<file path="src/rtl/issue_div_fifo.sv">
// issue_div_fifo: circular queue between the issue stage and the divider.
// Issue pushes issue_execute_pack_t entries. The divider sees the head entry
// with a valid/pop handshake. A commit flush empties the queue.
// Optional feature macro: ISSUE_DIV_FIFO_BYPASS_EN. When it is defined, an
// entry pushed into an empty queue is visible in the same cycle.

package issue_div_fifo_pkg;

  typedef enum logic [3:0] {
    EXC_NONE                  = 4'd0,
    EXC_INSTRUCTION_MISALIGN  = 4'd1,
    EXC_ILLEGAL_INSTRUCTION   = 4'd2,
    EXC_BREAKPOINT            = 4'd3
  } exception_id_t;

  typedef struct packed {
    logic          enable;
    logic          valid;
    logic [6:0]    rob_id;
    logic [31:0]   inst;
    logic [2:0]    sub_op;
    logic [5:0]    rs1_phy;
    logic [31:0]   src1_value;
    logic [5:0]    rs2_phy;
    logic [31:0]   src2_value;
    logic          rd_enable;
    logic [5:0]    rd_phy;
    logic          has_exception;
    exception_id_t exception_id;
    logic [31:0]   exception_value;
  } issue_execute_pack_t;

endpackage

module issue_div_fifo
  import issue_div_fifo_pkg::*;
#(
  parameter int DEPTH = 4
) (
  input  logic                      clk,
  input  logic                      rst,
  input  issue_execute_pack_t       issue_div_fifo_data_in,
  input  logic                      issue_div_fifo_push,
  output logic                      issue_div_fifo_full,
  input  logic                      issue_div_fifo_flush,
  output issue_execute_pack_t       issue_div_fifo_data_out,
  output logic                      issue_div_fifo_data_out_valid,
  input  logic                      issue_div_fifo_pop,
  output logic [$clog2(DEPTH):0]    issue_div_fifo_count
);

  localparam int AW = $clog2(DEPTH);
  localparam int PW = AW + 1;

  issue_execute_pack_t mem_q [DEPTH];

  logic [PW-1:0] readPtr_q;
  logic [PW-1:0] readPtr_d;
  logic [PW-1:0] writePtr_q;
  logic [PW-1:0] writePtr_d;

  logic empty;
  logic fullFlag;
  logic bypassTake;
  logic pushAcc;
  logic popAcc;

  // The pointers carry one extra wrap bit. Equal pointers mean the queue is
  // empty. Equal index bits with different wrap bits mean the queue is full.
  assign empty    = (readPtr_q == writePtr_q);
  assign fullFlag = (readPtr_q[AW-1:0] == writePtr_q[AW-1:0]) &&
                    (readPtr_q[AW] != writePtr_q[AW]);

`ifdef ISSUE_DIV_FIFO_BYPASS_EN
  // On an empty queue, a push with a pop in the same cycle goes straight to
  // the divider. Storage is not written.
  assign bypassTake = empty && issue_div_fifo_push && !issue_div_fifo_flush &&
                      issue_div_fifo_pop;
`else
  assign bypassTake = 1'b0;
`endif

  // The full flag comes from the current state. A pop in the same cycle
  // therefore does not make room for a push.
  assign pushAcc = issue_div_fifo_push && !fullFlag && !issue_div_fifo_flush &&
                   !bypassTake;
  assign popAcc  = issue_div_fifo_pop && !empty && !issue_div_fifo_flush;

  // Next-state pointers. Flush takes priority and drops all entries.
  always_comb begin
    readPtr_d  = readPtr_q;
    writePtr_d = writePtr_q;
    if (issue_div_fifo_flush) begin
      readPtr_d  = '0;
      writePtr_d = '0;
    end else begin
      if (pushAcc) begin
        writePtr_d = writePtr_q + PW'(1);
      end
      if (popAcc) begin
        readPtr_d = readPtr_q + PW'(1);
      end
    end
  end

  // Pointer registers. Reset clears them asynchronously, so the queue is empty at once.
  always_ff @(posedge clk or posedge rst) begin
    if (rst) begin
      readPtr_q  <= '0;
      writePtr_q <= '0;
    end else begin
      readPtr_q  <= readPtr_d;
      writePtr_q <= writePtr_d;
    end
  end

  // Entry storage. It needs no reset because the pointers mark which entries are live.
  always_ff @(posedge clk) begin
    if (pushAcc) begin
      mem_q[writePtr_q[AW-1:0]] <= issue_div_fifo_data_in;
    end
  end

  // Head presentation. The output is all-zero when empty, so enable reads 0.
  always_comb begin
    issue_div_fifo_data_out       = '0;
    issue_div_fifo_data_out_valid = 1'b0;
    if (!empty) begin
      issue_div_fifo_data_out       = mem_q[readPtr_q[AW-1:0]];
      issue_div_fifo_data_out_valid = 1'b1;
    end
`ifdef ISSUE_DIV_FIFO_BYPASS_EN
    else if (issue_div_fifo_push && !issue_div_fifo_flush) begin
      issue_div_fifo_data_out       = issue_div_fifo_data_in;
      issue_div_fifo_data_out_valid = 1'b1;
    end
`endif
  end

  assign issue_div_fifo_full  = fullFlag;
  assign issue_div_fifo_count = writePtr_q - readPtr_q;

endmodule

</file>
<file path="config.mk">
export PLATFORM = asap7
export DESIGN_NAME = issue_div_fifo
export DESIGN_NICKNAME = d
export VERILOG_FILES = /design/src/rtl/issue_div_fifo.sv
export SDC_FILE = /design/constraint.sdc
export NUM_CORES = 1
export LEC_CHECK = 0
export ABC_CLOCK_PERIOD_IN_PS = 274
export BUFFER_PORTS_ARGS = -buffer_cell BUFx4_ASAP7_75t_R
export CELL_PAD_IN_SITES_DETAIL_PLACEMENT = 0
export CELL_PAD_IN_SITES_GLOBAL_PLACEMENT = 1
export CORE_MARGIN = 0.75
export CORE_UTILIZATION = 30
export CORNER = BC
export DETAILED_ROUTE_END_ITERATION = 16
export GPL_ROUTABILITY_DRIVEN = 0
export PLACE_DENSITY = 0.55
export SLEW_MARGIN = 30
export SYNTH_ARGS = -nofsm -noshare
export SYNTH_HDL_FRONTEND = slang
export SYNTH_SLANG_ARGS = --single-unit
</file>
<file path="constraint.sdc">
# times in ps, capacitances in fF
create_clock -name clk -period 274 [get_ports clk]
set_input_delay 54.8 -clock clk [delete_from_list [all_inputs] [get_ports clk]]
set_output_delay 54.8 -clock clk [all_outputs]
set_load 0.5 [all_outputs]
</file>
<file path="asap7_excerpts/config.mk">
# Excerpt of asap7/config.mk
# A value set with ?= is a default, which the design's own settings replace.
export DONT_USE_CELLS          = *x1p*_ASAP7* *xp*_ASAP7*
export DONT_USE_CELLS          += SDF* ICG*
export IO_PLACER_H             ?= M4
export IO_PLACER_V             ?= M5
export MIN_ROUTING_LAYER       ?= M2
export MIN_CLK_ROUTING_LAYER   ?= M4
export MAX_ROUTING_LAYER       ?= M7
</file>
<file path="asap7_excerpts/tech.lef">
# Excerpt of asap7/lef/asap7_tech_1x_201209.lef
LAYER M2
  TYPE ROUTING ;
  DIRECTION HORIZONTAL ;
  WIDTH 0.018 ;
  PITCH 0.045 0.036 ;
END M2
LAYER M3
  TYPE ROUTING ;
  DIRECTION VERTICAL ;
  PITCH 0.036 ;
  WIDTH 0.018 ;
END M3
LAYER M4
  TYPE ROUTING ;
  DIRECTION HORIZONTAL ;
  PITCH 0.048 ;
  WIDTH 0.024 ;
END M4
LAYER M5
  TYPE ROUTING ;
  DIRECTION VERTICAL ;
  PITCH 0.048 ;
  WIDTH 0.024 ;
END M5
LAYER M6
  TYPE ROUTING ;
  DIRECTION HORIZONTAL ;
  PITCH 0.064 ;
  WIDTH 0.032 ;
END M6
LAYER M7
  TYPE ROUTING ;
  DIRECTION VERTICAL ;
  PITCH 0.064 ;
  WIDTH 0.032 ;
  TYPE ROUTING ;
  DIRECTION VERTICAL ;
END M7
# Excerpt of asap7/lef/asap7sc7p5t_28_R_1x_220121a.lef
SITE asap7sc7p5t
  CLASS CORE ;
  SIZE 0.054 BY 0.270 ;
END asap7sc7p5t
</file>
<file path="asap7_excerpts/setRC.tcl">
# Excerpt of asap7/setRC.tcl
# Resistance in kohm and capacitance in fF, per um of wire. Final timing uses extracted values instead.
set_layer_rc -layer M2 -resistance 4.62311E-02 -capacitance 1.84542E-01
set_layer_rc -layer M3 -resistance 3.63251E-02 -capacitance 1.53955E-01
set_layer_rc -layer M4 -resistance 2.03083E-02 -capacitance 1.89434E-01
set_layer_rc -layer M5 -resistance 1.93005E-02 -capacitance 1.71593E-01
set_layer_rc -layer M6 -resistance 1.18619E-02 -capacitance 1.76146E-01
set_layer_rc -layer M7 -resistance 1.25311E-02 -capacitance 1.47030E-01
set_wire_rc -signal -resistance 3.23151E-02 -capacitance 1.73323E-01
set_wire_rc -clock -resistance 5.13971E-02 -capacitance 1.44549E-01
</file>
<file path="asap7_excerpts/cells.lib">
/* Parts of the Liberty data used for synthesis and timing (excerpt, values as in the source). It
   holds, for a selection of cell families, the type with the most total area after synthesis (run
   1). Some cells of the worst setup path after layout (run 1) are included. Delay tables are given
   for some arcs of that path, cut to the rows and columns near its slews and loads. Where several
   tables fit an arc's edges, the slowest sets its delay; tables that set no delay on this path are
   left out. Further tables are examples, with their first few index points only. All files have the
   units and conditions of the first. Everything else is left out. */
/* asap7/lib/NLDM/asap7sc7p5t_AO_RVT_FF_nldm_211120.lib.gz */
library (asap7sc7p5t_AO_RVT_FF_nldm_211120) {
  delay_model : table_lookup;
  capacitive_load_unit (1,ff);
  leakage_power_unit : "1pW";
  time_unit : "1ps";
  voltage_unit : "1V";
  input_threshold_pct_fall : 50;
  input_threshold_pct_rise : 50;
  nom_temperature : 0;
  nom_voltage : 0.77;
  output_threshold_pct_fall : 50;
  output_threshold_pct_rise : 50;
  slew_lower_threshold_pct_fall : 10;
  slew_lower_threshold_pct_rise : 10;
  slew_upper_threshold_pct_fall : 90;
  slew_upper_threshold_pct_rise : 90;
  operating_conditions (PVT_0P77V_0C) {
    process : 1;
    temperature : 0;
    voltage : 0.77;
  }
  power_lut_template (power_template_7x7_x1) {
    variable_1 : input_transition_time;
    variable_2 : total_output_net_capacitance;
  }
  cell (AO21x1_ASAP7_75t_R) {
    area : 0.08748;
    leakage_power () {
      value : 82.0151;
    }
    pin (Y) {
      direction : output;
      function : "(A1 * A2) + (B)";
      max_capacitance : 46.08;
      internal_power () {
        related_pin : "B";
        when : "(!A1 * !A2)";
        rise_power (power_template_7x7_x1) {
          index_1 ("5, 10");
          index_2 ("0.72, 1.44, 2.88");
          values ( \
            "0.124563, 0.130423, 0.135505", \
            "0.118582, 0.123404, 0.128664" \
          );
        }
      }
    }
    pin (A1) {
      direction : input;
      capacitance : 0.620008;
      rise_capacitance : 0.620008;
      fall_capacitance : 0.611597;
    }
    pin (A2) {
      direction : input;
      capacitance : 0.634173;
      rise_capacitance : 0.634173;
      fall_capacitance : 0.634001;
    }
    pin (B) {
      direction : input;
      capacitance : 0.634463;
      rise_capacitance : 0.626818;
      fall_capacitance : 0.634463;
    }
  }
}
/* asap7/lib/NLDM/asap7sc7p5t_INVBUF_RVT_FF_nldm_220122.lib.gz */
library (asap7sc7p5t_INVBUF_RVT_FF_nldm_211120) {
  lu_table_template (delay_template_7x7_x1) {
    variable_1 : input_net_transition;
    variable_2 : total_output_net_capacitance;
  }
  cell (BUFx3_ASAP7_75t_R) {
    area : 0.08748;
    pin (Y) {
      direction : output;
      function : "A";
      max_capacitance : 92.16;
      timing () {
        related_pin : "A";
        timing_sense : positive_unate;
        timing_type : combinational;
        cell_fall (delay_template_7x7_x1) {
          index_1 ("10, 20, 40");
          index_2 ("1.44, 2.88");
          values ( \
            "13.7892, 15.4008", \
            "16.8735, 18.4813", \
            "21.4569, 23.1935" \
          );
        }
      }
    }
    pin (A) {
      direction : input;
      capacitance : 0.693513;
      rise_capacitance : 0.693366;
      fall_capacitance : 0.693513;
    }
  }
  cell (INVx8_ASAP7_75t_R) {
    area : 0.1458;
    pin (Y) {
      direction : output;
      function : "!A";
      max_capacitance : 368.64;
      timing () {
        related_pin : "A";
        timing_sense : negative_unate;
        timing_type : combinational;
        cell_rise (delay_template_7x7_x1) {
          index_1 ("10, 20");
          index_2 ("5.76, 11.52, 23.04");
          values ( \
            "6.68606, 8.97572, 12.9183", \
            "8.6711, 11.6708, 16.4188" \
          );
        }
      }
    }
    pin (A) {
      direction : input;
      capacitance : 5.12139;
      rise_capacitance : 5.12139;
      fall_capacitance : 5.11801;
    }
  }
}
/* asap7/lib/NLDM/asap7sc7p5t_OA_RVT_FF_nldm_211120.lib.gz */
library (asap7sc7p5t_OA_RVT_FF_nldm_211120) {
  lu_table_template (delay_template_7x7_x1) {
    variable_1 : input_net_transition;
    variable_2 : total_output_net_capacitance;
  }
  cell (OA211x2_ASAP7_75t_R) {
    area : 0.11664;
    leakage_power () {
      value : 109.87;
    }
    pin (Y) {
      direction : output;
      function : "(A1 * B * C) + (A2 * B * C)";
      max_capacitance : 92.16;
    }
    pin (A1) {
      direction : input;
      capacitance : 0.541166;
      rise_capacitance : 0.536639;
      fall_capacitance : 0.541166;
    }
    pin (A2) {
      direction : input;
      capacitance : 0.570419;
      rise_capacitance : 0.570067;
      fall_capacitance : 0.570419;
    }
    pin (B) {
      direction : input;
      capacitance : 0.437017;
      rise_capacitance : 0.437017;
      fall_capacitance : 0.430291;
    }
    pin (C) {
      direction : input;
      capacitance : 0.447261;
      rise_capacitance : 0.447261;
      fall_capacitance : 0.439142;
    }
  }
  cell (OA21x2_ASAP7_75t_R) {
    area : 0.10206;
    pin (Y) {
      direction : output;
      function : "(A1 * B) + (A2 * B)";
      max_capacitance : 92.16;
      timing () {
        related_pin : "B";
        timing_sense : positive_unate;
        timing_type : combinational;
        when : "(A1 * !A2)";
        cell_rise (delay_template_7x7_x1) {
          index_1 ("5, 10, 20");
          index_2 ("1.44, 2.88, 5.76");
          values ( \
            "16.2206, 18.7715, 23.1502", \
            "17.1387, 19.688, 24.067", \
            "18.9316, 21.4773, 25.8598" \
          );
        }
      }
    }
    pin (A1) {
      direction : input;
      capacitance : 0.618357;
      rise_capacitance : 0.61012;
      fall_capacitance : 0.618357;
    }
    pin (A2) {
      direction : input;
      capacitance : 0.64849;
      rise_capacitance : 0.64849;
      fall_capacitance : 0.648421;
    }
    pin (B) {
      direction : input;
      capacitance : 0.636321;
      rise_capacitance : 0.636321;
      fall_capacitance : 0.629252;
    }
  }
}
/* asap7/lib/NLDM/asap7sc7p5t_SIMPLE_RVT_FF_nldm_211120.lib.gz */
library (asap7sc7p5t_SIMPLE_RVT_FF_nldm_250407) {
  lu_table_template (delay_template_7x7) {
    variable_1 : input_net_transition;
    variable_2 : total_output_net_capacitance;
  }
  cell (NAND2x1_ASAP7_75t_R) {
    area : 0.08748;
    cell_leakage_power : 73.0228;
    leakage_power () {
      value : 73.0228;
    }
    pin (Y) {
      direction : output;
      function : "(!A) + (!B)";
      max_capacitance : 46.08;
    }
    pin (A) {
      direction : input;
      capacitance : 1.07898;
      rise_capacitance : 1.07898;
      fall_capacitance : 1.04531;
    }
    pin (B) {
      direction : input;
      capacitance : 1.08055;
      rise_capacitance : 1.07894;
      fall_capacitance : 1.08055;
    }
  }
  cell (XOR2x2_ASAP7_75t_R) {
    area : 0.16038;
    pin (Y) {
      direction : output;
      function : "(A * !B) + (!A * B)";
      max_capacitance : 92.16;
      timing () {
        related_pin : "A";
        timing_sense : non_unate;
        timing_type : combinational;
        cell_rise (delay_template_7x7) {
          index_1 ("5, 10");
          index_2 ("2.88, 5.76");
          values ( \
            "26.0977, 30.5693", \
            "27.5928, 32.0635" \
          );
        }
      }
    }
    pin (A) {
      direction : input;
      capacitance : 0.995826;
      rise_capacitance : 0.918719;
      fall_capacitance : 0.995826;
    }
    pin (B) {
      direction : input;
      capacitance : 1.08174;
      rise_capacitance : 1.08174;
      fall_capacitance : 1.0752;
    }
  }
}
/* asap7/lib/NLDM/asap7sc7p5t_SEQ_RVT_FF_nldm_220123.lib */
library (asap7sc7p5t_SEQ_RVT_FF_nldm_220123) {
  lu_table_template (delay_template_7x7) {
    variable_1 : input_net_transition;
    variable_2 : total_output_net_capacitance;
  }
  power_lut_template (passive_power_template_7x1) {
    variable_1 : input_transition_time;
  }
  cell (DFFASRHQNx1_ASAP7_75t_R) {
    area : 0.37908;
    pin (QN) {
      direction : output;
      function : "IQN";
      max_capacitance : 46.08;
      timing () {
        related_pin : "CLK";
        timing_sense : non_unate;
        timing_type : rising_edge;
        cell_fall (delay_template_7x7) {
          index_1 ("5, 10, 20");
          index_2 ("0.72, 1.44, 2.88, 5.76");
          values ( \
            "36.5224, 40.4407, 46.7566, 56.3899", \
            "38.0546, 41.9779, 48.2945, 57.9249", \
            "40.8568, 44.7739, 51.0991, 60.73" \
          );
        }
      }
    }
    pin (CLK) {
      direction : input;
      capacitance : 0.503152;
      rise_capacitance : 0.503152;
      fall_capacitance : 0.502958;
    }
    pin (D) {
      direction : input;
      capacitance : 0.623429;
      rise_capacitance : 0.623429;
      fall_capacitance : 0.620511;
    }
    pin (RESETN) {
      direction : input;
      capacitance : 0.802909;
      rise_capacitance : 0.802909;
      fall_capacitance : 0.800303;
    }
    pin (SETN) {
      direction : input;
      capacitance : 1.16446;
      rise_capacitance : 1.16211;
      fall_capacitance : 1.16446;
    }
    ff (IQN,IQNN) {
      clear : "!SETN";
      clocked_on : "CLK";
      next_state : "!D";
      preset : "!RESETN";
    }
  }
  cell (DFFHQNx1_ASAP7_75t_R) {
    area : 0.2916;
    leakage_power () {
      value : 150.698;
    }
    pin (QN) {
      direction : output;
      function : "IQN";
      max_capacitance : 46.08;
    }
    pin (CLK) {
      direction : input;
      capacitance : 0.52201;
      rise_capacitance : 0.517449;
      fall_capacitance : 0.52201;
      internal_power () {
        when : "(!D * !QN)";
        fall_power (passive_power_template_7x1) {
          index_1 ("5, 10");
          values ( \
            "0.729938, 0.724046" \
          );
        }
      }
    }
    pin (D) {
      direction : input;
      capacitance : 0.62135;
      rise_capacitance : 0.62135;
      fall_capacitance : 0.619256;
    }
    ff (IQN,IQNN) {
      clocked_on : "CLK";
      next_state : "!D";
    }
  }
}
</file>
# Yosys cells after proc, flatten, opt, wreduce, memory -nomap -nowiden
# Memory sizes are Yosys's and may differ from the RTL's.
# Cells that the tools add are included.
totals:
  register_bits: 6
  memories: 1
  ram_bits: 656
  elab_cells: 27
  in_bits: 169
memory_table:
  columns: ["memory", "depth", "word_bits", "rd", "rd_ports_with_merged_regs", "wr", "line_no", "text"]
  rows:
  - ["mem_q", 4, 164, 1, 0, 1, "55", "issue_execute_pack_t mem_q [DEPTH];"]
classes:
  n_eq_ne: 3
  n_reduce_logical: 10
  add_sub_neg: 3
  mux: 8
op_table:
  columns: ["cell", "count"]
  rows:
  - ["164-bit two-way mux", 1]
  - ["3-bit two-way mux", 4]
  - ["3-bit by 1-bit adder with 3-bit output, second input constant", 2]
  - ["1-bit logical AND", 5]
  - ["2-bit nonzero test", 2]
  - ["3-bit == test", 1]
  - ["1-bit zero test", 3]
  - ["1-bit two-way mux", 3]
  - ["3-bit subtractor", 1]
  - ["2-bit == test", 1]
  - ["1-bit inequality test", 1]

# Depth between registers and ports, before layout
# Gate-level depths: netlist (run 1).
logic_depth:
  depth_word: 7
  mapped_depth: 8
  ltp_nobuf: 5

# Worst setup path before layout (run 1)
# OpenSTA, ideal clock, no wires.
synth_path:
  path_type: "reg2out"
  startpoint: "register readPtr_q[1]"
  endpoint: "output port issue_div_fifo_data_out[134] (netlist bit)"
  setup_slack_ps: 21.7
  required_ps: 219.2
  arrival_ps: 197.5
  stages_incl_launch_ff: 8
  cell_sequence: "DFFASRHQNx1 > BUFx3 > XOR2x2 > NOR3x1 > INVx1 > BUFx2 > BUFx2 > OA21x2"
synth_rtl:
  columns: ["item", "line_no", "text"]
  rows:
  - ["start, declared", "57", "logic [PW-1:0] readPtr_q;"]
  - ["start signal, assigned", "112", "readPtr_q <= readPtr_d;"]
  - ["end, declared", "46", "output issue_execute_pack_t issue_div_fifo_data_out,"]

# Cells and area after synthesis (run 1), for the excerpt's cell types
synth_cells_by_type:
  columns: ["lib_cell", "count", "total_area_um2"]
  rows:
  - ["DFFHQNx1", 656, 191.290]
  - ["AO21x1", 660, 57.737]
  - ["OA211x2", 330, 38.491]
  - ["NAND2x1", 333, 29.131]
  - ["OA21x2", 164, 16.738]
  - ["BUFx3", 64, 5.599]
  - ["DFFASRHQNx1", 6, 2.274]
  - ["XOR2x2", 3, 0.481]
  - ["other types (17)", 1303, 111.289]
  - ["all cells", 3519, 453.030]

# Cell delays on the worst setup path of the routed design (run 1)
# Extracted parasitics: loads include the wires, and delays are computed at the effective capacitance, not at the whole load.
layout_path_start:
  path_type: "reg2out"
  launch_clock_arrival_ps: 75.7
layout_arcs:
  columns: ["lib_cell", "pins", "edges", "wire_delay_in_ps", "input_transition_ps", "fanout", "load_fF", "arc_delay_ps", "t_out_ps"]
  rows:
  - ["DFFASRHQNx1", "CLK -> QN", "rise -> fall", 0.0, 13.8, 3, 2.31, 46.8, 122.4]
  - ["BUFx3", "A -> Y", "fall -> fall", 0.1, 24.2, 1, 1.19, 17.5, 140.0]
  - ["XOR2x2", "A -> Y", "fall -> rise", 0.1, 6.0, 2, 3.92, 27.9, 168.0]
  - ["NOR3x2", "A -> Y", "rise -> fall", 0.3, 16.7, 3, 7.12, 16.8, 185.2]
  - ["BUFx6f", "A -> Y", "fall -> fall", 0.4, 28.4, 2, 6.20, 19.8, 205.4]
  - ["INVx8", "A -> Y", "fall -> rise", 0.9, 10.2, 5, 17.53, 6.9, 213.2]
  - ["BUFx6f", "A -> Y", "rise -> rise", 14.2, 46.6, 6, 6.02, 21.3, 248.6]
  - ["OA21x2", "B -> Y", "rise -> rise", 0.2, 10.7, 1, 1.59, 17.4, 266.3]
  - ["BUFx4", "A -> Y", "rise -> rise", 0.3, 9.2, 1, 0.64, 17.1, 283.7]
layout_capture:
  arrival_ps: 283.8
  required_ps: 219.2
  setup_slack_ps: -64.6

==> flow_metrics.py, run 1 <==
metrics = {
    "yosys": {
        "synth_seq_cells": 662,
        "syn_avg_cell_area_um2": 0.1287,
        "seq_area_frac_synth_pct": 42.73,
        "synthDistinctLibCells": 25,
        "syn_inst": 3519,
        "ys_warn_count": 1,
        "syn_area_um2": 453.0,
    },
    "sta": {
        "tightestPinTransition_ps": 155.2,
        "rsz0062_at_grt": "true",
        "layout_setup_ws_ps": -64.58,
        "slew_violations": 0,
        "maxSlewHeadroom_pct": 51.50,
        "hold_viol_final": 0,
        "finalSetupViolCount": 571,
        "skew_ps": 8.243,
        "finalCriticalPeriod_ps": 338.6,
        "max_freq_mhz": 2954,
        "fin_tns_setup_ps": -13664,
        "period_share_pct": 123.6,
    },
    "route": {
        "ant_nets": 0,
        "wire_per_inst_um": 3.276,
        "m2_length_mm": 6.505,
        "drt_iter0_drc": 631,
        "via_count": 35360,
        "wl_m3_mm": 7.035,
        "vias_per_cell": 7.885,
        "drc": 0,
        "route.m4.wl_um": 899,
        "first_pass_iters": 4,
        "wirelength_mm": 14.69,
    },
    "cts": {
        "numCtsBuffers": 39,
        "cts_tree": "done",
        "cts_max_path_buffers": 3,
        "path_clk_slew_ps": 15,
        "cts_sinks": 662,
        "cts_root_buffer": "BUFx8",
        "htree_levels": 2,
        "worstSkewPairLatency_ps": 76,
    },
    "global_route": {
        "grt_first_pass_wirelength_mm": 19.67,
        "grt_max_degree": 68,
        "grt.overflow.total": 0,
        "grt_usage_pct": 9.870,
        "grt_pass1_vias": 30760,
    },
    "worst_hold_path": {
        "min_path_type": "in -> reg",
        "whs_path_depth": 3,
    },
    "cells_and_area": {
        "areaGrowthSynthToFinish_pct": 25.15,
        "num_antenna_cells": 0,
        "drive_gt1_share_pct": 36.19,
        "n_fill_cell": 7385,
        "final_common_cell": "AO21x1",
        "final_cell_mix": "660 x AO21x1, 656 x DFFHQNx1, 492 x AOI21x1, 334 x INVx1, 330 x OA211x2",
        "layoutNonFillerInstCount": 4484,
        "num-nets-final": 4268,
    },
    "power": {
        "ir_drop_uv": 6438,
        "switching_share_pct": 28.65,
        "switchingPower_mw": 4.069,
        "p_seq_share_pct": 44.8,
        "pwr-share-comb_pct": 32.9,
        "p_per_area_nw_per_um2": 25050,
        "clockPowerShare_pct": 22.3,
        "power.internal_mw": 10.13,
        "p_leak_nw": 384.2,
    },
    "die": {
        "core_um2": 1499,
        "fp.dieH_um": 40.36,
        "io_pins": 338,
        "num_rows": 143,
        "initial_core_util_pct": 30.22,
        "die-area_um2": 1629,
        "die_x_um": 40.36,
    },
    "worst_setup_path": {
        "critPathKind": "reg -> out",
        "path_max_fanout": 6,
        "rr_worst_depth": 11,
        "worstPathArrival_ps": 284,
        "worst_setup_path_start_kind": "register",
        "worstSetupEndpointType": "output pin",
        "required_ps": 219,
    },
    "place": {
        "placed_cells": 4050,
        "portBuffers": 337,
        "dp_hpwl_mm": 8.636,
    },
    "run": {
        "max_cap_violations": 0,
    },
    "run_status": {
        "violations": "negative setup slack",
        "outcome": "complete, but fails checks",
    },
}
registers in the layout, summed over array words and instances (netlist names):
signal      flops
mem_q         656
writePtr_q      3
readPtr_q       3
metal layers:
metal  global-route usage [%]  share of wire, %
M2                      24.92                44
M4                      1.795               6.1
M7                          0                 0
M6                          0                 0
M3                      19.96                48
M5                      1.215               1.7
power by group through the flow:
stage / clock network, mW / registers, mW / logic, mW
3_5_place_dp: 0 / 6.47 / 4.00
2_1_floorplan: 0 / 6.41 / 3.04
4_1_cts: 3.21 / 6.36 / 4.46
3_3_place_gp: 0 / 6.47 / 3.99
5_1_grt: 3.31 / 6.42 / 4.90
6_report: 3.17 / 6.36 / 4.67
logic make-up (layout without fill, tap and decap cells):
logic type                 Yosys count  after routing  synth area share, %
other                                1              6             0.009655
DFF                                662            662                42.73
and+or+nand+nor                    515            517                9.993
adders and majority gates            1              1              0.04506
buffers and inverters              686           1286                9.346
AOI/OAI and AO/OA                 1649           1649                37.70
xor gates and xnor gates             5              5               0.1770
final cells by class:
cell class                      count  area, µm²  share of cell area (%)
Tap cell                          358      10.44                   1.841
Clock buffer                       65      17.29                   3.050
Tie cell                            6     0.2624                 0.04629
Sequential cell                   662      193.6                   34.14
Timing Repair inverter              2     0.2479                 0.04372
Clock inverter                      4     0.5978                  0.1054
Timing Repair Buffer              877      109.7                   19.36
Multi-Input combinational cell   2172      219.7                   38.75
Inverter                          338      15.13                   2.669
what timing repair did:
action | CTS | global route
setup endpoints to repair | 168 | 556
hold buffers | 210 | 0
gates resized for setup | 328 | 323
pin swaps | 45 | 62
endpoints found under the hold margin | 625 | 0
gates cloned | 26 | 55
setup buffers | 23 | 57
through the flow:
step,cell area (µm²),utilization [%],setup slack (ps),power [mW],hold WS (ps)
after global placement,492.1,32.82,8.049,10.46,44.20
after floorplan,453.2,-,21.74,9.455,43.36
final,567.0,37.82,-64.58,14.20,10.79
after global routing,567.0,37.82,-81.25,14.64,2.148
after CTS,541.4,36.12,-75.23,14.02,0.08731
after detailed placement,492.1,32.82,3.614,10.48,44.19
critical path, cell delays in order, from the launching register on:
cell and delay, ps:
DFFASRHQNx1 47, BUFx3 18, XOR2x2 28, NOR3x2 17
BUFx6f 20, INVx8 7, BUFx6f 21, OA21x2 17
BUFx4 17
final timing paths:
path	slack, ps	endpoint	from
max in group asynchronous	244	readPtr_q[1]	rst
min reg2reg	45	mem_q[1][48]	mem_q[1][48]
min	11	mem_q[3][53]	issue_div_fifo_data_in[53]
max	-65	issue_div_fifo_data_out[64]	readPtr_q[1]
min in group asynchronous	17	readPtr_q[0]	rst
max reg2reg	-25	mem_q[3][25]	readPtr_q[1]
synth_stat cells (all sizes together):
library cell | count | area, µm²
NOR3 | 1 | 0.1604
OA21 | 164 | 16.74
OAI21 | 2 | 0.2333
AO21 | 660 | 57.74
NOR2 | 1 | 0.08748
OA211 | 330 | 38.49
AND2 | 4 | 0.4666
OR3 | 4 | 0.3499
XOR2 | 3 | 0.4811
AND3 | 170 | 14.87
FA | 1 | 0.2041
XNOR2 | 2 | 0.3208
AOI21 | 492 | 57.39
DFFHQN | 656 | 191.3
OA31 | 1 | 0.2187
TIEHI | 1 | 0.04374
INV | 338 | 14.78
DFFASRHQN | 6 | 2.274
AND4 | 2 | 0.2041
BUF | 348 | 27.56
NAND2 | 333 | 29.13
(Power assumes the default switching activity.)
==> run 2, diff against run 1 <==
Settings changed: REMOVE_ABC_BUFFERS set to 1.
==> run 2 against run 1 <==
Effect of this change:
- the run still ends with negative setup slack unresolved
- clock power shrank 5%
- maximum frequency fell by 0.91%
- via count decreased by 2.4%
- sequential share of layout area grew 1.6 points
- count of clock-buffer cells in the layout decreased by 6
- hold slack got worse by 3.5 ps
- non-clock buffer count down 109
- global-route usage decreased by 0.29 points
- largest cell class unchanged
==> flow_metrics.py, run 2 (synthesis results as in run 1) <==
metrics = {
    "die": {
        "io_pins": 338,
        "core_um2": 1499,
        "die-area_um2": 1629,
        "die_x_um": 40.36,
        "initial_core_util_pct": 30.22,
        "num_rows": 143,
        "fp.dieH_um": 40.36,
    },
    "cells_and_area": {
        "post-route-util_pct": 36.13,
        "final_common_cell": "AO21x1",
        "largest_register_ff_count": 656,
        "final_cell_mix": "660 x AO21x1, 656 x DFFHQNx1, 492 x AOI21x1, 334 x INVx1, 330 x OA211x2",
        "drive_gt1_share_pct": 34.08,
        "num-nets-final": 4155,
        "num_antenna_cells": 0,
        "areaGrowthSynthToFinish_pct": 19.55,
    },
    "worst_setup_path": {
        "required_ps": 219,
        "critPathKind": "reg -> out",
        "worstPathArrival_ps": 287,
        "worstSetupEndpointType": "output pin",
        "path_max_fanout": 7,
        "worst_setup_path_start_kind": "register",
    },
    "sta": {
        "slew_violations": 0,
        "layout_setup_ws_ps": -67.69,
        "max_freq_mhz": 2927,
        "hold_viol_final": 0,
        "tightestPinTransition_ps": 211.7,
        "period_share_pct": 124.7,
        "finalCriticalPeriod_ps": 341.7,
        "rsz0062_at_grt": "true",
        "skew_ps": 7.632,
        "maxSlewHeadroom_pct": 33.83,
        "finalSetupViolCount": 288,
    },
    "global_route": {
        "grt_max_degree": 76,
        "grt_usage_pct": 9.577,
        "grt_first_pass_wirelength_mm": 19.17,
        "grt_pass1_vias": 30090,
        "grt.overflow.total": 0,
    },
    "route": {
        "m2_length_mm": 6.206,
        "wirelength_mm": 13.69,
        "first_pass_iters": 4,
        "drt_iter0_drc": 692,
        "wl_m3_mm": 6.372,
        "wire_per_inst_um": 3.132,
        "drc": 0,
        "vias_per_cell": 7.889,
        "via_count": 34490,
        "route.m4.wl_um": 859,
        "ant_nets": 0,
    },
    "cts": {
        "cts_root_buffer": "BUFx8",
        "numCtsBuffers": 39,
        "htree_levels": 2,
        "path_clk_slew_ps": 22,
        "cts_max_path_buffers": 3,
        "worstSkewPairLatency_ps": 75,
        "cts_tree": "done",
        "cts_sinks": 662,
    },
    "worst_hold_path": {
        "min_path_type": "in -> reg",
    },
    "run_status": {
        "outcome": "complete, but fails checks",
        "violations": "negative setup slack",
    },
    "power": {
        "ir_drop_uv": 7621,
        "p_leak_nw": 346.4,
        "power_mw": 13.76,
        "p_per_area_nw_per_um2": 25410,
    },
    "place": {
        "dp_hpwl_mm": 8.813,
        "portBuffers": 337,
    },
    "run": {
        "max_cap_violations": 0,
    },
}
## run 2: cell count changes in the layout (fill, tap and decap cells not counted), moves of 7 or more
| cell | before | now |
|---|---|---|
| BUFx12 | 9 | 2 |
| BUFx12f | 96 | 40 |
| BUFx2 | 219 | 205 |
| BUFx3 | 89 | 97 |
| BUFx4 | 220 | 244 |
| BUFx6f | 216 | 145 |
| INVx3 | 2 | 10 |
| NAND2x1 | 304 | 316 |
| NAND2x2 | 29 | 17 |
## run 2: routing by layer
metal  part of all wire [%]  vias to the layer above  track usage (%)
M6                        0                        0                0
M2                       45                    19710            24.75
M3                       47                     1535            18.77
M5                      1.9                        2            1.279
M4                      6.3                      262            1.795
M7                        0                        -                0
M1                        -                    12980                -
## run 2: stage by stage
step / std cells / area (µm²) / setup TNS, ps / worst slack [ps] / hold WS [ps]
after floorplan: 3176 / 425.7 / -1985490 / -3121 / 43.36
after global placement: 4047 / 493.7 / 0 / 2.346 / 44.22
after detailed placement: 4047 / 493.7 / 0 / 2.175 / 44.19
after CTS: 4327 / 529.0 / -10261 / -65.60 / 0.04995
after global routing: 4372 / 541.6 / -14585 / -83.00 / 2.169
final: 4372 / 541.6 / -11643 / -67.69 / 7.342
## run 2: path summary, 6_finish.rpt
kind	startpoint	end	slack (ps)	cells after the start
setup reg to reg	writePtr_q[2]	mem_q[0][125]	-24	6
hold reg to reg	mem_q[1][112]	mem_q[1][112]	45	2
hold / removal	issue_div_fifo_data_in[83]	mem_q[0][83]	7	3
min in group asynchronous	rst	writePtr_q[2]	18	4
setup / recovery	readPtr_q[1]	issue_div_fifo_data_out[92]	-68	8
max in group asynchronous	rst	writePtr_q[0]	242	4
## run 2: critical path: stages (launching register included)
cell	delay (ps)
DFFASRHQNx1	43
BUFx6f	19
XOR2x2	27
NOR3x1	17
INVx3	16
BUFx6f	18
BUFx12f	19
OA21x2	19
BUFx4	19
## run 2: cell type report
class	instances	area (µm²)
Sequential cell	662	193.6
Clock buffer	59	15.59
Timing Repair Buffer	768	87.45
Inverter	338	14.97
Fill cell	7231	957.5
Tie cell	6	0.2624
Tap cell	358	10.44
Clock inverter	11	0.8894
Multi-Input combinational cell	2170	218.4
## run 2: power by group
part / total, mW / switching, mW / internal (mW)
sequential: 6.35 / 0.804 / 5.55
combinational: 4.41 / 1.77 / 2.64
clock: 3.00 / 1.40 / 1.60
total: 13.8 / 3.98 / 9.79
## run 2: timing repair
| action | 4_1_cts | 5_1_grt |
|---|---|---|
| setup buffers | 7 | 22 |
| pin swaps | 24 | 27 |
| gates resized for setup | 95 | 219 |
| hold endpoints to repair | 596 | 0 |
| cloned | 1 | 24 |
| endpoints found under the setup margin | 168 | 361 |
| hold buffers | 202 | 0 |
